==> config.mk <==
export PLATFORM = asap7
export DESIGN_NAME = mastermind_scoreboard
export DESIGN_NICKNAME = d
export VERILOG_FILES = /design/src/rtl/mastermind_scoreboard.sv
export SDC_FILE = /design/constraint.sdc
export NUM_CORES = 1
export LEC_CHECK = 0
export BUFFER_PORTS_ARGS = -buffer_cell BUFx2_ASAP7_75t_R
export CORE_ASPECT_RATIO = 1.2
export CORE_MARGIN = 1
export CORE_UTILIZATION = 46
export CORNER = WC
export CTS_BUF_LIST = BUFx8_ASAP7_75t_R
export DETAILED_ROUTE_END_ITERATION = 7
export SYNTH_ARGS = -nofsm -noshare
export SYNTH_HDL_FRONTEND = slang
export SYNTH_SLANG_ARGS = --single-unit
==> constraint.sdc <==
# times in ps, capacitances in fF
create_clock -name clk -period 750 [get_ports clk]
set_input_delay 75 -clock clk [delete_from_list [all_inputs] [get_ports clk]]
set_output_delay 75 -clock clk [all_outputs]
set_load 5 [all_outputs]
==> src/rtl/mastermind_scoreboard.sv <==
// mastermind_scoreboard
// Game bookkeeping behind the Mastermind scoring datapath: counts scored
// guesses, decides win/loss, keeps a guess history and drives registered
// display data for the latest or a reviewed round.
module mastermind_scoreboard #(
    parameter int unsigned MAX_GUESSES = 8,
    parameter int unsigned BLINK_DIV   = 25_000_000
) (
    input  logic        clk,
    input  logic        resetn,
    input  logic        new_game,
    input  logic        score_valid,
    input  logic [11:0] guess,
    input  logic [2:0]  red,
    input  logic [2:0]  white,
    input  logic        review_en,
    input  logic [3:0]  review_sel,
    output logic        accept,
    output logic        win,
    output logic        lose,
    output logic [3:0]  guess_count,
    output logic        score_err,
    output logic [11:0] disp_guess,
    output logic [2:0]  disp_red,
    output logic [2:0]  disp_white,
    output logic        blink
);

    localparam int unsigned BW = (BLINK_DIV > 1) ? $clog2(BLINK_DIV) : 1;

    typedef enum logic [1:0] {
        PLAYING,
        WON,
        LOST
    } state_t;

    state_t        state;
    logic [BW-1:0] blink_cnt;
    logic [17:0]   hist [MAX_GUESSES];

    logic [3:0]    rw_sum;
    logic          score_ok;
    logic          do_write;
    logic [3:0]    sel_idx;
    logic          sel_valid;
    logic [17:0]   sel_entry;

    // Status flags decode straight from the state register
    always_comb begin
        accept = (state == PLAYING);
        win    = (state == WON);
        lose   = (state == LOST);
    end

    // Score legality check and history write enable
    always_comb begin
        rw_sum   = {1'b0, red} + {1'b0, white};
        score_ok = (red <= 3'd4) && (white <= 3'd4) && (rw_sum <= 4'd4);
        do_write = score_valid && !new_game && (state == PLAYING) && score_ok;
    end

    // Game state, guess counter, error pulse and blink generator
    always_ff @(posedge clk or negedge resetn) begin
        if (!resetn) begin
            state       <= PLAYING;
            guess_count <= '0;
            score_err   <= 1'b0;
            blink       <= 1'b0;
            blink_cnt   <= '0;
        end else begin
            score_err <= 1'b0;
            if (new_game) begin
                state       <= PLAYING;
                guess_count <= '0;
                blink       <= 1'b0;
                blink_cnt   <= '0;
            end else begin
                case (state)
                    PLAYING: begin
                        blink <= 1'b0;
                        if (score_valid) begin
                            if (score_ok) begin
                                guess_count <= guess_count + 4'd1;
                                // win is tested first so a 4-red final guess wins
                                if (red == 3'd4) begin
                                    state     <= WON;
                                    blink     <= 1'b1;
                                    blink_cnt <= '0;
                                end else if (guess_count + 4'd1 == 4'(MAX_GUESSES)) begin
                                    state <= LOST;
                                    blink <= 1'b1;
                                end
                            end else begin
                                score_err <= 1'b1;
                            end
                        end
                    end
                    WON: begin
                        if (blink_cnt == BW'(BLINK_DIV - 1)) begin
                            blink_cnt <= '0;
                            blink     <= ~blink;
                        end else begin
                            blink_cnt <= blink_cnt + 1'b1;
                        end
                    end
                    LOST: begin
                        blink <= 1'b1;
                    end
                    default: begin
                        state <= PLAYING;
                    end
                endcase
            end
        end
    end

    // History storage, written at the current count on an accepted score
    always_ff @(posedge clk) begin
        for (int unsigned i = 0; i < MAX_GUESSES; i++) begin
            if (do_write && (guess_count == 4'(i))) begin
                hist[i] <= {guess, red, white};
            end
        end
    end

    // Select the displayed entry; entries at or beyond the count read as zero
    always_comb begin
        sel_idx   = review_en ? review_sel : (guess_count - 4'd1);
        sel_valid = review_en ? (review_sel < guess_count) : (guess_count != 4'd0);
        sel_entry = '0;
        for (int unsigned i = 0; i < MAX_GUESSES; i++) begin
            if (sel_idx == 4'(i)) begin
                sel_entry = hist[i];
            end
        end
    end

    // Registered display outputs, one cycle behind count/history
    always_ff @(posedge clk or negedge resetn) begin
        if (!resetn) begin
            disp_guess <= '0;
            disp_red   <= '0;
            disp_white <= '0;
        end else if (sel_valid) begin
            {disp_guess, disp_red, disp_white} <= sel_entry;
        end else begin
            {disp_guess, disp_red, disp_white} <= '0;
        end
    end

endmodule

### After elaboration in Yosys (flattened, before gate mapping)

Memory sizes are Yosys's and may differ from the RTL's.
Cells that the tools add are included.

* flip-flop bits (word level): 51
* bits in writable memories: 144
* bits of input ports: 27
* output and inout bits: 27
* logic and storage cells: 155
* memories kept: 1

* add/sub/neg operators: 4
* $lt $le $gt $ge: 4
* equal/unequal tests: 25
* muxes and demuxes: 77
* bitwise gates (word level): 1
* reduce and logical (&&, ||, !) cells: 35

Memory list
* hist: words 8, width 18, rd ports 8, clocked after memory_dff 0, write ports 1, RTL line 39 `logic [17:0] hist [MAX_GUESSES];`

Operator list (number)
* 18-bit two-way mux: 15
* 18-bit OR reduction: 7
* 25-bit two-way mux: 5
* 25-bit case mux with 2 select lines: 1
* 1-bit two-way mux: 34
* 4-bit by 3-bit == test with 1-bit output, second input constant: 8
* 3-bit two-way mux: 9
* 25-bit by 1-bit adder with 25-bit output, second input constant: 1
* 25-bit == test, second input constant: 1
* 4-bit two-way mux: 5
* 4-bit by 2-bit == test with 1-bit output, second input constant: 4
* 1-bit logical AND: 13
* 12-bit two-way mux: 1
* 2-bit two-way mux: 5
* 3-bit by 2-bit inequality test with 1-bit output, second input constant: 3
* 4-bit by 1-bit == test with 1-bit output, second input constant: 2
* 4-bit logical NOT: 2
* 4-bit AND reduction: 2
* 4-bit nonzero test: 2
* 3-bit less-or-equal comparator, second input constant: 2
* 2-bit nonzero test: 3
* 3-bit by 3-bit adder with 4-bit output: 1
* 4-bit by 1-bit adder with 4-bit output, second input constant: 1
* 4-bit == test, second input constant: 1
* other kinds (18): 18

### Depth between registers and ports, before layout

Gate-level depths: netlist (run 1).

* depth in word-level cells: 15
* gate-level depth with buffers: 10
* gate-level depth less buffers: 6

### Worst setup path before layout (run 1)

Ideal clock, no wire load.

* kind: reg-to-reg
* start: register blink_cnt[1]
* end: register blink_cnt[23]
* setup time: 33.3 ps
* arrival time: 517.7 ps
* path slack: 199.1 ps
* stages on the path, launching flop included: 9
* path through: DFFASRHQNx1 > OR5x1 > OR3x1 > OR2x2 > OR5x1 > BUFx2 > OAI21x1 > OA211x2 > BUFx2

* word-level cells in the longest chain between the ends: 4
* elaborated cells between the ends (all ways): 5
* those cells by class: add/sub (1); eq/ne (1); mux (3)

RTL lines
* start, declared: RTL line 38 `logic [BW-1:0] blink_cnt;`
* start signal, assigned: RTL line 103 `blink_cnt <= blink_cnt + 1'b1;`
* 25-bit by 1-bit adder with 25-bit output / 25-bit == test (equally long branches): RTL line 103, 99
* 25-bit two-way mux (*): RTL line 99 `if (blink_cnt == BW'(BLINK_DIV - 1)) begin`
* 25-bit case mux with 2 select lines (*): RTL line 78 `case (state)`
* 25-bit two-way mux (*): RTL line 72 `if (new_game) begin`

Mark *: on every way between the ends. The rest lies on a longest branch, timed or not.
A chain may end at the register's enable or synchronous reset.

### Worst setup path after layout (run 1)

* start: register guess_count[0]
* end: register disp_guess[1]

* word-level cells in the longest chain between the ends: 12
* elaborated cells between the ends (all ways): 22
* those cells by class: add/sub (1); order compare (1); eq/ne (7); mux (11); reduce/logical (2)

RTL lines
* start, declared: RTL line 21 `output logic [3:0] guess_count,`
* start signal, assigned: RTL line 83 `guess_count <= guess_count + 4'd1;`
* 4-bit by 1-bit subtractor with 4-bit output: RTL line 128 `sel_idx = review_en ? review_sel : (guess_count - 4'd1);`
* 4-bit two-way mux: RTL line 128
* 4-bit logical NOT: RTL line 132 `if (sel_idx == 4'(i)) begin`
* 18-bit two-way mux (8 in a row): RTL line 132
* 12-bit two-way mux (*): RTL line 144 `end else if (sel_valid) begin`
* end signal, assigned: RTL line 145 `{disp_guess, disp_red, disp_white} <= sel_entry;`
* end, declared: RTL line 23 `output logic [11:0] disp_guess,`

Marked as above.

==> results of run 1 <==
-- state kept, by name, summed over array words and instances (netlist names), 2 cells and up --
name         count
disp_red         3
disp_white       3
blink_cnt       25
state            2
guess_count      4
hist           144
disp_guess      12
-- cells in the mapped netlist --
cell type / instances
NAND2x1: 153
DFFHQNx1: 144
OA21x2: 136
INVx1: 93
DFFASRHQNx1: 51
BUFx2: 41
OR3x1: 38
OAI22x1: 37
AND3x1: 36
AO21x1: 34
NOR2x1: 25
OR4x1: 19
AND2x2: 18
AO22x1: 18
AO221x1: 16
BUFx3: 16
OAI21x1: 14
OR2x2: 13
BUFx6f: 11
OR5x1: 8
AND4x1: 7
OA211x2: 6
AO32x1: 5
AOI21x1: 5
BUFx4f: 5
XOR2x2: 5
XNOR2x2: 4
NOR3x1: 3
AND5x1: 2
MAJx2: 2
NAND3x1: 2
OA31x2: 2
AO31x2: 1
AOI211x1: 1
AOI221x1: 1
TIEHIx1: 1
-- kinds of logic (layout without fill, tap and decap cells) --
logic type,after synthesis,in the layout,share of synthesized area
AND/OR/NAND/NOR,324,324,0.218
AO/OA/AOI/OAI,276,276,0.234
flip-flops,195,195,0.456
buffers and inverters,166,191,0.0791
XOR/XNOR,9,9,0.0107
adder cells (fa/ha/maj),2,2,0.00195
other,1,51,0.000325
-- power groups by stage --
stage | logic [mW] | registers (mW) | clock network (mW)
after floorplan | 0.180 | 0.355 | 0
after global placement | 0.202 | 0.363 | 0
after detailed placement | 0.203 | 0.362 | 0
after CTS | 0.204 | 0.354 | 0.159
after global routing | 0.215 | 0.358 | 0.166
final | 0.203 | 0.354 | 0.156
-- final timing paths --
kind	startpoint	endpoint	slack, ps	cells past startpoint
worst min-delay path	score_valid	score_err	5	2
worst max-delay path	guess_count[0]	disp_guess[1]	143	7
min in group asynchronous	resetn	blink_cnt[18]	8	1
worst min register to register	blink_cnt[21]	blink_cnt[21]	90	1
worst max register to register	guess_count[0]	disp_guess[1]	143	7
max in group asynchronous	resetn	guess_count[1]	565	2
-- per-layer routing --
metal,up-vias,track usage,routed length [um]
M1,3384,-,-
M2,4808,0.217,1070
M3,351,0.166,1220
M4,59,0.0185,171
M5,0,0.0212,51
M6,0,0,0
M7,-,0,0
-- layout make-up --
cell class	count	area, um2	share of cell area
Clock buffer	18	3.15	0.0219
Tap cell	138	4.02	0.0280
Clock inverter	14	1.53	0.0106
Tie cell	51	2.23	0.0155
Timing Repair Buffer	66	4.93	0.0343
Inverter	93	4.07	0.0283
Sequential cell	195	61.3	0.426
Multi-Input combinational cell	611	62.6	0.435
-- stage by stage --
step / utilization / cell area (um2)
after CTS: 0.497 / 144
after global routing: 0.497 / 144
final: 0.497 / 144
after global placement: 0.480 / 139
after floorplan: - / 137
after detailed placement: 0.480 / 139
==> flow_metrics.env, run 1 <==
export IMPL_cts_htree_levels=4
export IMPL_tns_ps=0
export IMPL_syn2layout_area_growth_pct=6.89
export IMPL_drc=0
export IMPL_finalCriticalPeriod_ps=607
export IMPL_cts_buffers_inserted=17
export IMPL_postCtsSetupRepairBufs=0
export IMPL_p_leak_nw=1670
export IMPL_dpl_cell_count=1154
export IMPL_via_per_inst=7.25
export IMPL_ir_worst_vdd_mv=1.50
export IMPL_yosys_warnings=1
export IMPL_maxSlewViolCount=0
export IMPL_die_area_um2=365
export IMPL_insertion_delay_ps=95
export IMPL_yosys_area_top_type="DFFHQNx1"
export IMPL_netlist_instances=973
export IMPL_cts_buffer_depth=2
export IMPL_ioPinCount=54
export IMPL_synth_top_area_frac=0.312
export IMPL_place_hpwl_mm=1.69
export IMPL_cts_tree="built"
export IMPL_drive_gt1_frac=0.270
export IMPL_drtAntennaViolNets=0
export IMPL_hold_class="input port to register"
export IMPL_setup_slack_ps=143
export IMPL_arrival_ps=666
export IMPL_grt_pass1_vias=7701
export IMPL_portBuffers=53
export IMPL_endpoint_kind="register"
export IMPL_criticalPathCategory="register to register"
export IMPL_p_clk_frac=0.219
export IMPL_crit_family="buffers and inverters"
export IMPL_antenna_cells=0
export IMPL_p_sw_frac=0.309
export IMPL_clockRootBuffer="BUFx8"
export IMPL_netlist_top_cells_area="DFFHQNx1 (31%), DFFASRHQNx1 (14%), OA21x2 (10%), NAND2x1 (9.9%), OAI22x1 (4.0%)"
export IMPL_fmax_ghz=1.65
export IMPL_n_fill_cell=1528
export IMPL_synth_cell_area_um2=135
export IMPL_clk_pin_slew_worst_paths_ps=28
export IMPL_cts_sinks=195
export IMPL_path_buf_inv=2
export IMPL_ys_types=36
export IMPL_synth_ff_latch_count=195
export IMPL_comb_power_share=0.285
export IMPL_synth_area_per_cell_um2=0.138
export IMPL_drt_wl_total_mm=2.51
export IMPL_rsz0062_at_grt="no"
export IMPL_first_iter_violations=178
export IMPL_dr_pass1_iters=4
export IMPL_wl_per_cell_um=2.12
export IMPL_num_vias=8602
export IMPL_hold_viol=0
export IMPL_cp_max_fo=14
export IMPL_fin_total_pwr_mw=0.714
export IMPL_tightestPinTransition_ps=231
export IMPL_layout_commonest_cell="NAND2x1"
export IMPL_p_switching_mw=0.221
export IMPL_dieHeight_um=20.7
export IMPL_crit_path_start_kind="register"
export IMPL_critPathMaxStageDelay_ps=152
export IMPL_core_area_um2=290
export IMPL_slowest_stage="DFFASRHQNx1"
export IMPL_finClkSkew_ps=7.86
export IMPL_crit_required_ps=809
export IMPL_post_route_period_util=0.809
export IMPL_stdcell_count=1186
export IMPL_final_cell_mix="NAND2x1 (153), DFFHQNx1 (144), OA21x2 (136)"
export IMPL_intPower_mw=0.491
export IMPL_final_nets=1062
export IMPL_finalSetupViolCount=0
export IMPL_cap_viol_max_count=0
export IMPL_start_util=0.465
export IMPL_gp_congestion=0.553
export IMPL_p_per_area_nw_per_um2=4960
export IMPL_worstPathCellList="INVx1, OR3x1, AO32x1, BUFx3, OAI22x1, OR3x1, AND3x1"
export IMPL_grt_max_degree=37
export IMPL_slew_headroom=0.278
export IMPL_grt_util_all_layers=0.0861
export IMPL_post_cts_resize_count=0
export IMPL_share_seq_of_total_power=0.497
export IMPL_whs_ps=5.19
export IMPL_grt_pass1_wl_mm=4.04
export IMPL_status="complete, no violations"
export IMPL_grt_overflow=0
export IMPL_die_w_um=17.6
export IMPL_row_count=69
export IMPL_synth_seq_area_share=0.456
export IMPL_cp_common_cell="OR3x1"
export IMPL_place_ws_ps=150
export IMPL_holdBufCountCts=0
No activity file was read; power rests on OpenSTA's default activity.
==> run 2: changes to the inputs <==
ABC_AREA = 1   (was unset)
PLACE_DENSITY = 0.67   (was unset)
clock period = 550 ps   (was 750 ps; I/O delays follow)
==> run 2 against run 1 <==
Effect of this change:
- clock-buffer cell count unchanged
- combinational power fell by 53%
- largest cell class unchanged
- final cell count up 23%
- worst setup slack got worse by 120 ps
- critical path type unchanged
- critical path depth up 2
==> flow_metrics.env, run 2 <==
export IMPL_gp_congestion=0.550
export IMPL_via_per_inst=6.98
export IMPL_synth_seq_area_share=0.371
export IMPL_post_route_period_util=0.962
export IMPL_hold_viol=0
export IMPL_hold_class="input port to register"
export IMPL_yosys_warnings=1
export IMPL_status="complete, no violations"
export IMPL_finClkSkew_ps=7.55
export IMPL_finalSetupViolCount=0
export IMPL_antenna_cells=0
export IMPL_clk_pin_slew_worst_paths_ps=31
export IMPL_wl_m3_mm=1.74
export IMPL_largestRegisters="hist: 144 flops, blink_cnt: 25 flops, disp_guess: 12 flops"
export IMPL_final_cell_mix="OAI21x1 (186), INVx1 (151), NAND2x1 (149)"
export IMPL_synth_cell_area_um2=165
export IMPL_dieHeight_um=22.8
export IMPL_portBuffers=53
export IMPL_tightestPinTransition_ps=277
export IMPL_cts_sinks=195
export IMPL_ir_worst_vdd_mv=2.02
export IMPL_die_area_um2=440
export IMPL_slew_headroom=0.134
export IMPL_wl_m2_mm=1.22
export IMPL_setup_slack_ps=21.1
export IMPL_syn2layout_area_growth_pct=8.71
export IMPL_grt_max_degree=38
export IMPL_synth_area_per_cell_um2=0.138
export IMPL_cts_buffer_depth=2
export IMPL_ys_types=41
export IMPL_drt_wl_total_mm=3.21
export IMPL_crit_required_ps=636
export IMPL_path_buf_inv=1
export IMPL_hold_start="new_game"
export IMPL_first_iter_violations=146
export IMPL_cap_viol_max_count=0
export IMPL_n_fill_cell=1824
export IMPL_slowest_stage="DFFASRHQNx1"
export IMPL_insertion_delay_ps=97
export IMPL_criticalPathCategory="register to register"
export IMPL_async_reset_ff_frac=0.262
export IMPL_finalCriticalPeriod_ps=529
export IMPL_grt_util_all_layers=0.0923
export IMPL_die_w_um=19.3
export IMPL_netlist_instances=1198
export IMPL_grtUsagem4=0.0172
export IMPL_grt_pass1_wl_mm=4.98
export IMPL_p_per_area_nw_per_um2=3750
export IMPL_wl_per_cell_um=2.20
export IMPL_synth_ff_latch_count=195
export IMPL_maxSlewViolCount=0
export IMPL_whs_path_depth=3
export IMPL_drtAntennaViolNets=0
export IMPL_rr_startpoint="guess_count[1]"
export IMPL_rsz0062_at_grt="no"
export IMPL_fin_util=0.507
export IMPL_ioPinCount=54
export IMPL_grt_overflow=0
export IMPL_drive_gt1_frac=0.185
export IMPL_yosysMostFrequentCell="OAI21x1"
export IMPL_drc=0
export IMPL_netlist_top_cells_count="OAI21x1 (186), INVx1 (151), NAND2x1 (149), DFFHQNx1 (144), NAND3x1 (127)"
export IMPL_fmax_ghz=1.89
export IMPL_grtUsagem3=0.206
export IMPL_cp_max_fo=18
export IMPL_layout_commonest_cell="OAI21x1"
export IMPL_synth_ff_type="DFFHQNx1"
export IMPL_start_util=0.467
export IMPL_yosys_area_top_type="DFFHQNx1"
export IMPL_largest_register="hist"
export IMPL_largest_reg_flops=144
export IMPL_wl_m4_um=184
export IMPL_critPathMaxStageDelay_ps=116
export IMPL_grt_busiest_layer="M3"
export IMPL_worstPathCellList="NAND2x2, INVx1, OAI21x1, AND2x2, NOR2x2, NAND2x2, NOR2x1, AOI211x1, AOI21x1"
export IMPL_dr_pass1_iters=3
export IMPL_cts_htree_levels=4
export IMPL_tns_ps=0
export IMPL_postCtsSetupRepairBufs=0
export IMPL_synth_top_area_frac=0.254
export IMPL_row_count=76
export IMPL_final_nets=1319
export IMPL_fin_total_pwr_mw=0.675
export IMPL_ff2ff_path_depth=9
export IMPL_netlist_top_cells_area="DFFHQNx1 (25%), OAI21x1 (13%), NAND3x1 (12%), DFFASRHQNx1 (12%), NAND2x1 (7.9%)"
export IMPL_place_hpwl_mm=2.29
export IMPL_core_area_um2=355
export IMPL_clockRootBuffer="BUFx8"
export IMPL_num_vias=10200
export IMPL_p_leak_nw=2050
export IMPL_crit_path_start_kind="register"
export IMPL_cts_buffers_inserted=17
export IMPL_endpoint_kind="register"
export IMPL_r2r_end="disp_guess[11]"
export IMPL_grt_pass1_vias=9247
export IMPL_rrSetupSlack_ps=21
export IMPL_crit_family="simple AND/OR/NAND/NOR gates"
export IMPL_min_to="guess_count[3]"
export IMPL_arrival_ps=615
export IMPL_cts_tree="built"
export IMPL_place_ws_ps=18.2
export IMPL_gr_usage_m2=0.202
export IMPL_cp_common_cell="NAND2x2"
## run 2: cell count changes in the layout (fill, tap and decap cells not counted), moves of 35 or more
| cell | change |
|---|---|
| INVx1 | +54 |
| NAND2x2 | +47 |
| NAND3x1 | +125 |
| NOR2x1 | +37 |
| OA21x2 | -134 |
| OAI21x1 | +172 |
| OR3x1 | -35 |
## run 2: per-layer routing
layer,share of wire,vias up
M1,-,3998
M2,0.38,5781
M3,0.54,342
M4,0.057,46
M5,0.017,0
M6,0,0
M7,0,-
## run 2: area by class of cell
cell class                      instances  area (um2)  share of cell area
Clock inverter                         14        3.19              0.0177
Sequential cell                       195        61.3               0.341
Clock buffer                           18        3.15              0.0175
Inverter                              159        7.20              0.0400
Timing Repair Buffer                  110        9.43              0.0524
Tap cell                              152        4.43              0.0246
Tie cell                               51        2.23              0.0124
Multi-Input combinational cell        758        89.0               0.494
## run 2: report_power, final
part | leakage, nW | switching, mW | internal (mW) | total (mW)
Combinational | 1450 | 0.0637 | 0.0306 | 0.0957
Clock | 88.8 | 0.135 | 0.103 | 0.238
Sequential | 510 | 0.0144 | 0.326 | 0.341
Total | 2050 | 0.213 | 0.459 | 0.675
## run 2: repair_timing
item,4_1_cts,5_1_grt
hold endpoints to repair,19,0
resized for setup,0,1
hold buffers,2,0
setup endpoints to repair,0,2
## run 2: worst max path at each step
stage | cells past startpoint | slack, ps | endpoint | start
5_1_grt | 9 | 5 | disp_guess[11] | guess_count[1]
6_report | 9 | 21 | disp_guess[11] | guess_count[1]
3_3_place_gp | 12 | 26 | hist[1][39] | red[2]
3_5_place_dp | 12 | 18 | hist[1][39] | red[2]
2_1_floorplan | 11 | 42 | disp_guess[8] | guess_count[1]
4_1_cts | 9 | 23 | disp_guess[6] | guess_count[2]
## run 2: kinds of logic after synthesis
group | Yosys count | share of synthesized area
simple gates | 452 | 0.318
compound gates | 294 | 0.208
buf+inv | 244 | 0.0917
flops | 195 | 0.371
xor+xnor | 11 | 0.0107
fa+ha+maj | 1 | 0.000793
other cells | 1 | 0.000264
## run 2: stage by stage
step | instance area, um2 | hold WS (ps) | std cells
floorplan | 168 | 26.8 | 1248
global placement | 173 | 74.7 | 1423
detailed placement | 173 | 75.4 | 1423
CTS | 180 | 0.311 | 1457
global route | 180 | 0.522 | 1457
finish | 180 | 6.57 | 1457
## run 2: tightest hold or removal path, stage by stage
cell	delay (ps)
BUFx2	29
OR3x1	31
OAI21x1	12
==> run 3: changes to the inputs <==
ABC_AREA = unset   (was 1)
CORE_UTILIZATION = 57   (was 46)
GPL_TIMING_DRIVEN = 0   (was unset)
PLACE_DENSITY = 0.8   (was 0.67)
==> run 3 against run 2 <==
Effect of this change:
- final area down 16%
- worst setup slack worse by 16 ps
- critical path depth unchanged
- total power up 49%
- clock skew up 0.17 ps
- worst hold slack better by 3.6 ps
- clock-buffer cell count unchanged
- sequential power up 40%
- combinational power rose to 3.1 times the previous value
- utilization up 14 points
==> flow_metrics.env, run 3 (synthesis results as in run 1) <==
export IMPL_drive_gt1_frac=0.323
export IMPL_arrival_ps=609
export IMPL_setup_slack_ps=4.72
export IMPL_insertion_delay_ps=95
export IMPL_grt_max_degree=21
export IMPL_criticalPathCategory="register to register"
export IMPL_cp_max_fo=9
export IMPL_hold_class="input port to register"
export IMPL_largest_reg_flops=144
export IMPL_ioPinCount=54
export IMPL_cts_sinks=195
export IMPL_whs_ps=10.1
export IMPL_hold_start="guess[10]"
export IMPL_p_leak_nw=1870
export IMPL_syn2layout_area_growth_pct=12.7
export IMPL_post_route_period_util=0.991
export IMPL_gp_congestion=0.566
export IMPL_rrSetupSlack_ps=5
export IMPL_fin_util=0.648
export IMPL_portBuffers=53
export IMPL_ir_worst_vdd_mv=2.21
export IMPL_p_per_area_nw_per_um2=6640
export IMPL_crit_path_start_kind="register"
export IMPL_clockRootBuffer="BUFx8"
export IMPL_place_hpwl_mm=1.77
export IMPL_hold_viol=0
export IMPL_slew_headroom=0.521
export IMPL_cap_viol_max_count=0
export IMPL_num_vias=8782
export IMPL_stdcell_count=1247
export IMPL_maxSlewViolCount=0
export IMPL_dieHeight_um=18.8
export IMPL_stdcell_area_um2=152
export IMPL_min_to="hist[1][16]"
export IMPL_place_ws_ps=-24.8
export IMPL_tightestPinTransition_ps=153
export IMPL_grt_pass1_wl_mm=3.83
export IMPL_drtAntennaViolNets=0
export IMPL_fin_total_pwr_mw=1.01
export IMPL_row_count=62
export IMPL_drc=0
export IMPL_endpoint_kind="register"
export IMPL_final_cell_mix="NAND2x1 (152), DFFHQNx1 (144), OA21x2 (136)"
export IMPL_ff2ff_path_depth=9
export IMPL_finalSetupViolCount=0
export IMPL_cts_tree="built"
export IMPL_fmax_ghz=1.83
export IMPL_cts_buffer_depth=2
export IMPL_status="complete, no violations"
export IMPL_first_iter_violations=178
export IMPL_wl_per_cell_um=1.86
export IMPL_via_per_inst=7.04
export IMPL_r2r_end="blink_cnt[23]"
export IMPL_cts_buffers_inserted=17
export IMPL_core_area_um2=234
export IMPL_largestRegisters="hist: 144 flops, blink_cnt: 25 flops, disp_guess: 12 flops"
export IMPL_dpl_cell_count=1202
export IMPL_die_area_um2=302
export IMPL_clk_pin_slew_worst_paths_ps=32
export IMPL_crit_required_ps=614
export IMPL_grt_pass1_vias=8054
export IMPL_antenna_cells=0
export IMPL_cp_startpoint="blink_cnt[0]"
export IMPL_finalCriticalPeriod_ps=545
export IMPL_whs_path_depth=2
export IMPL_tns_ps=0
export IMPL_drt_wl_total_mm=2.32
export IMPL_final_nets=1137
export IMPL_finClkSkew_ps=7.71
export IMPL_dpl_cell_area_um2=145
export IMPL_grt_util_all_layers=0.0946
export IMPL_largest_register="hist"
export IMPL_dr_pass1_iters=3
export IMPL_die_w_um=16.0
export IMPL_rr_startpoint="blink_cnt[0]"
export IMPL_cts_htree_levels=4
export IMPL_grt_overflow=0
export IMPL_start_util=0.575
export IMPL_layout_commonest_cell="NAND2x1"
## run 3: worst max path at each step
| stage | cells after the start | endpoint |
|---|---|---|
| after floorplan | 9 | blink_cnt[23] |
| after global placement | 11 | hist[1][27] |
| after detailed placement | 8 | blink_cnt[23] |
| after CTS | 9 | blink_cnt[23] |
| after global routing | 9 | disp_guess[4] |
| final | 9 | blink_cnt[23] |
## run 3: final cells by class
class	count	area, um2
Fill cell	1248	82.5
Buffer	72	6.91
Inverter	93	4.07
Tap cell	124	3.62
Timing Repair Buffer	69	5.35
Clock buffer	18	3.15
Sequential cell	195	61.3
Multi-Input combinational cell	611	62.8
Tie cell	51	2.23
Clock inverter	14	2.23
## run 3: power by group
group	switching (mW)	internal [mW]	total, mW
logic	0.137	0.161	0.298
registers	0.0507	0.426	0.477
clock network	0.129	0.103	0.232
## run 3: repair_timing
item,in CTS,in global routing
hold endpoints to repair,18,0
setup buffers,4,6
gates resized for setup,5,13
endpoints found under the setup margin,23,15
pin swaps,1,3
hold buffers,4,0
gates cloned,0,0
## run 3: layer usage
metal,vias to the layer above,GRT usage,wire (um)
M4,57,0.0198,148
M3,364,0.198,1190
M5,0,0.0240,56
M7,-,0,0
M1,3533,-,-
M6,0,0,0
M2,4828,0.218,924
## run 3: worst max-delay path, stage by stage, from the launching register on
cell and delay [ps]:
DFFASRHQNx1 95, BUFx6f 40, OR5x1 68, OR3x1 60, OR2x2 49, OR5x1 74
BUFx3 41, OAI21x1 19, OA211x2 41, BUFx2 26
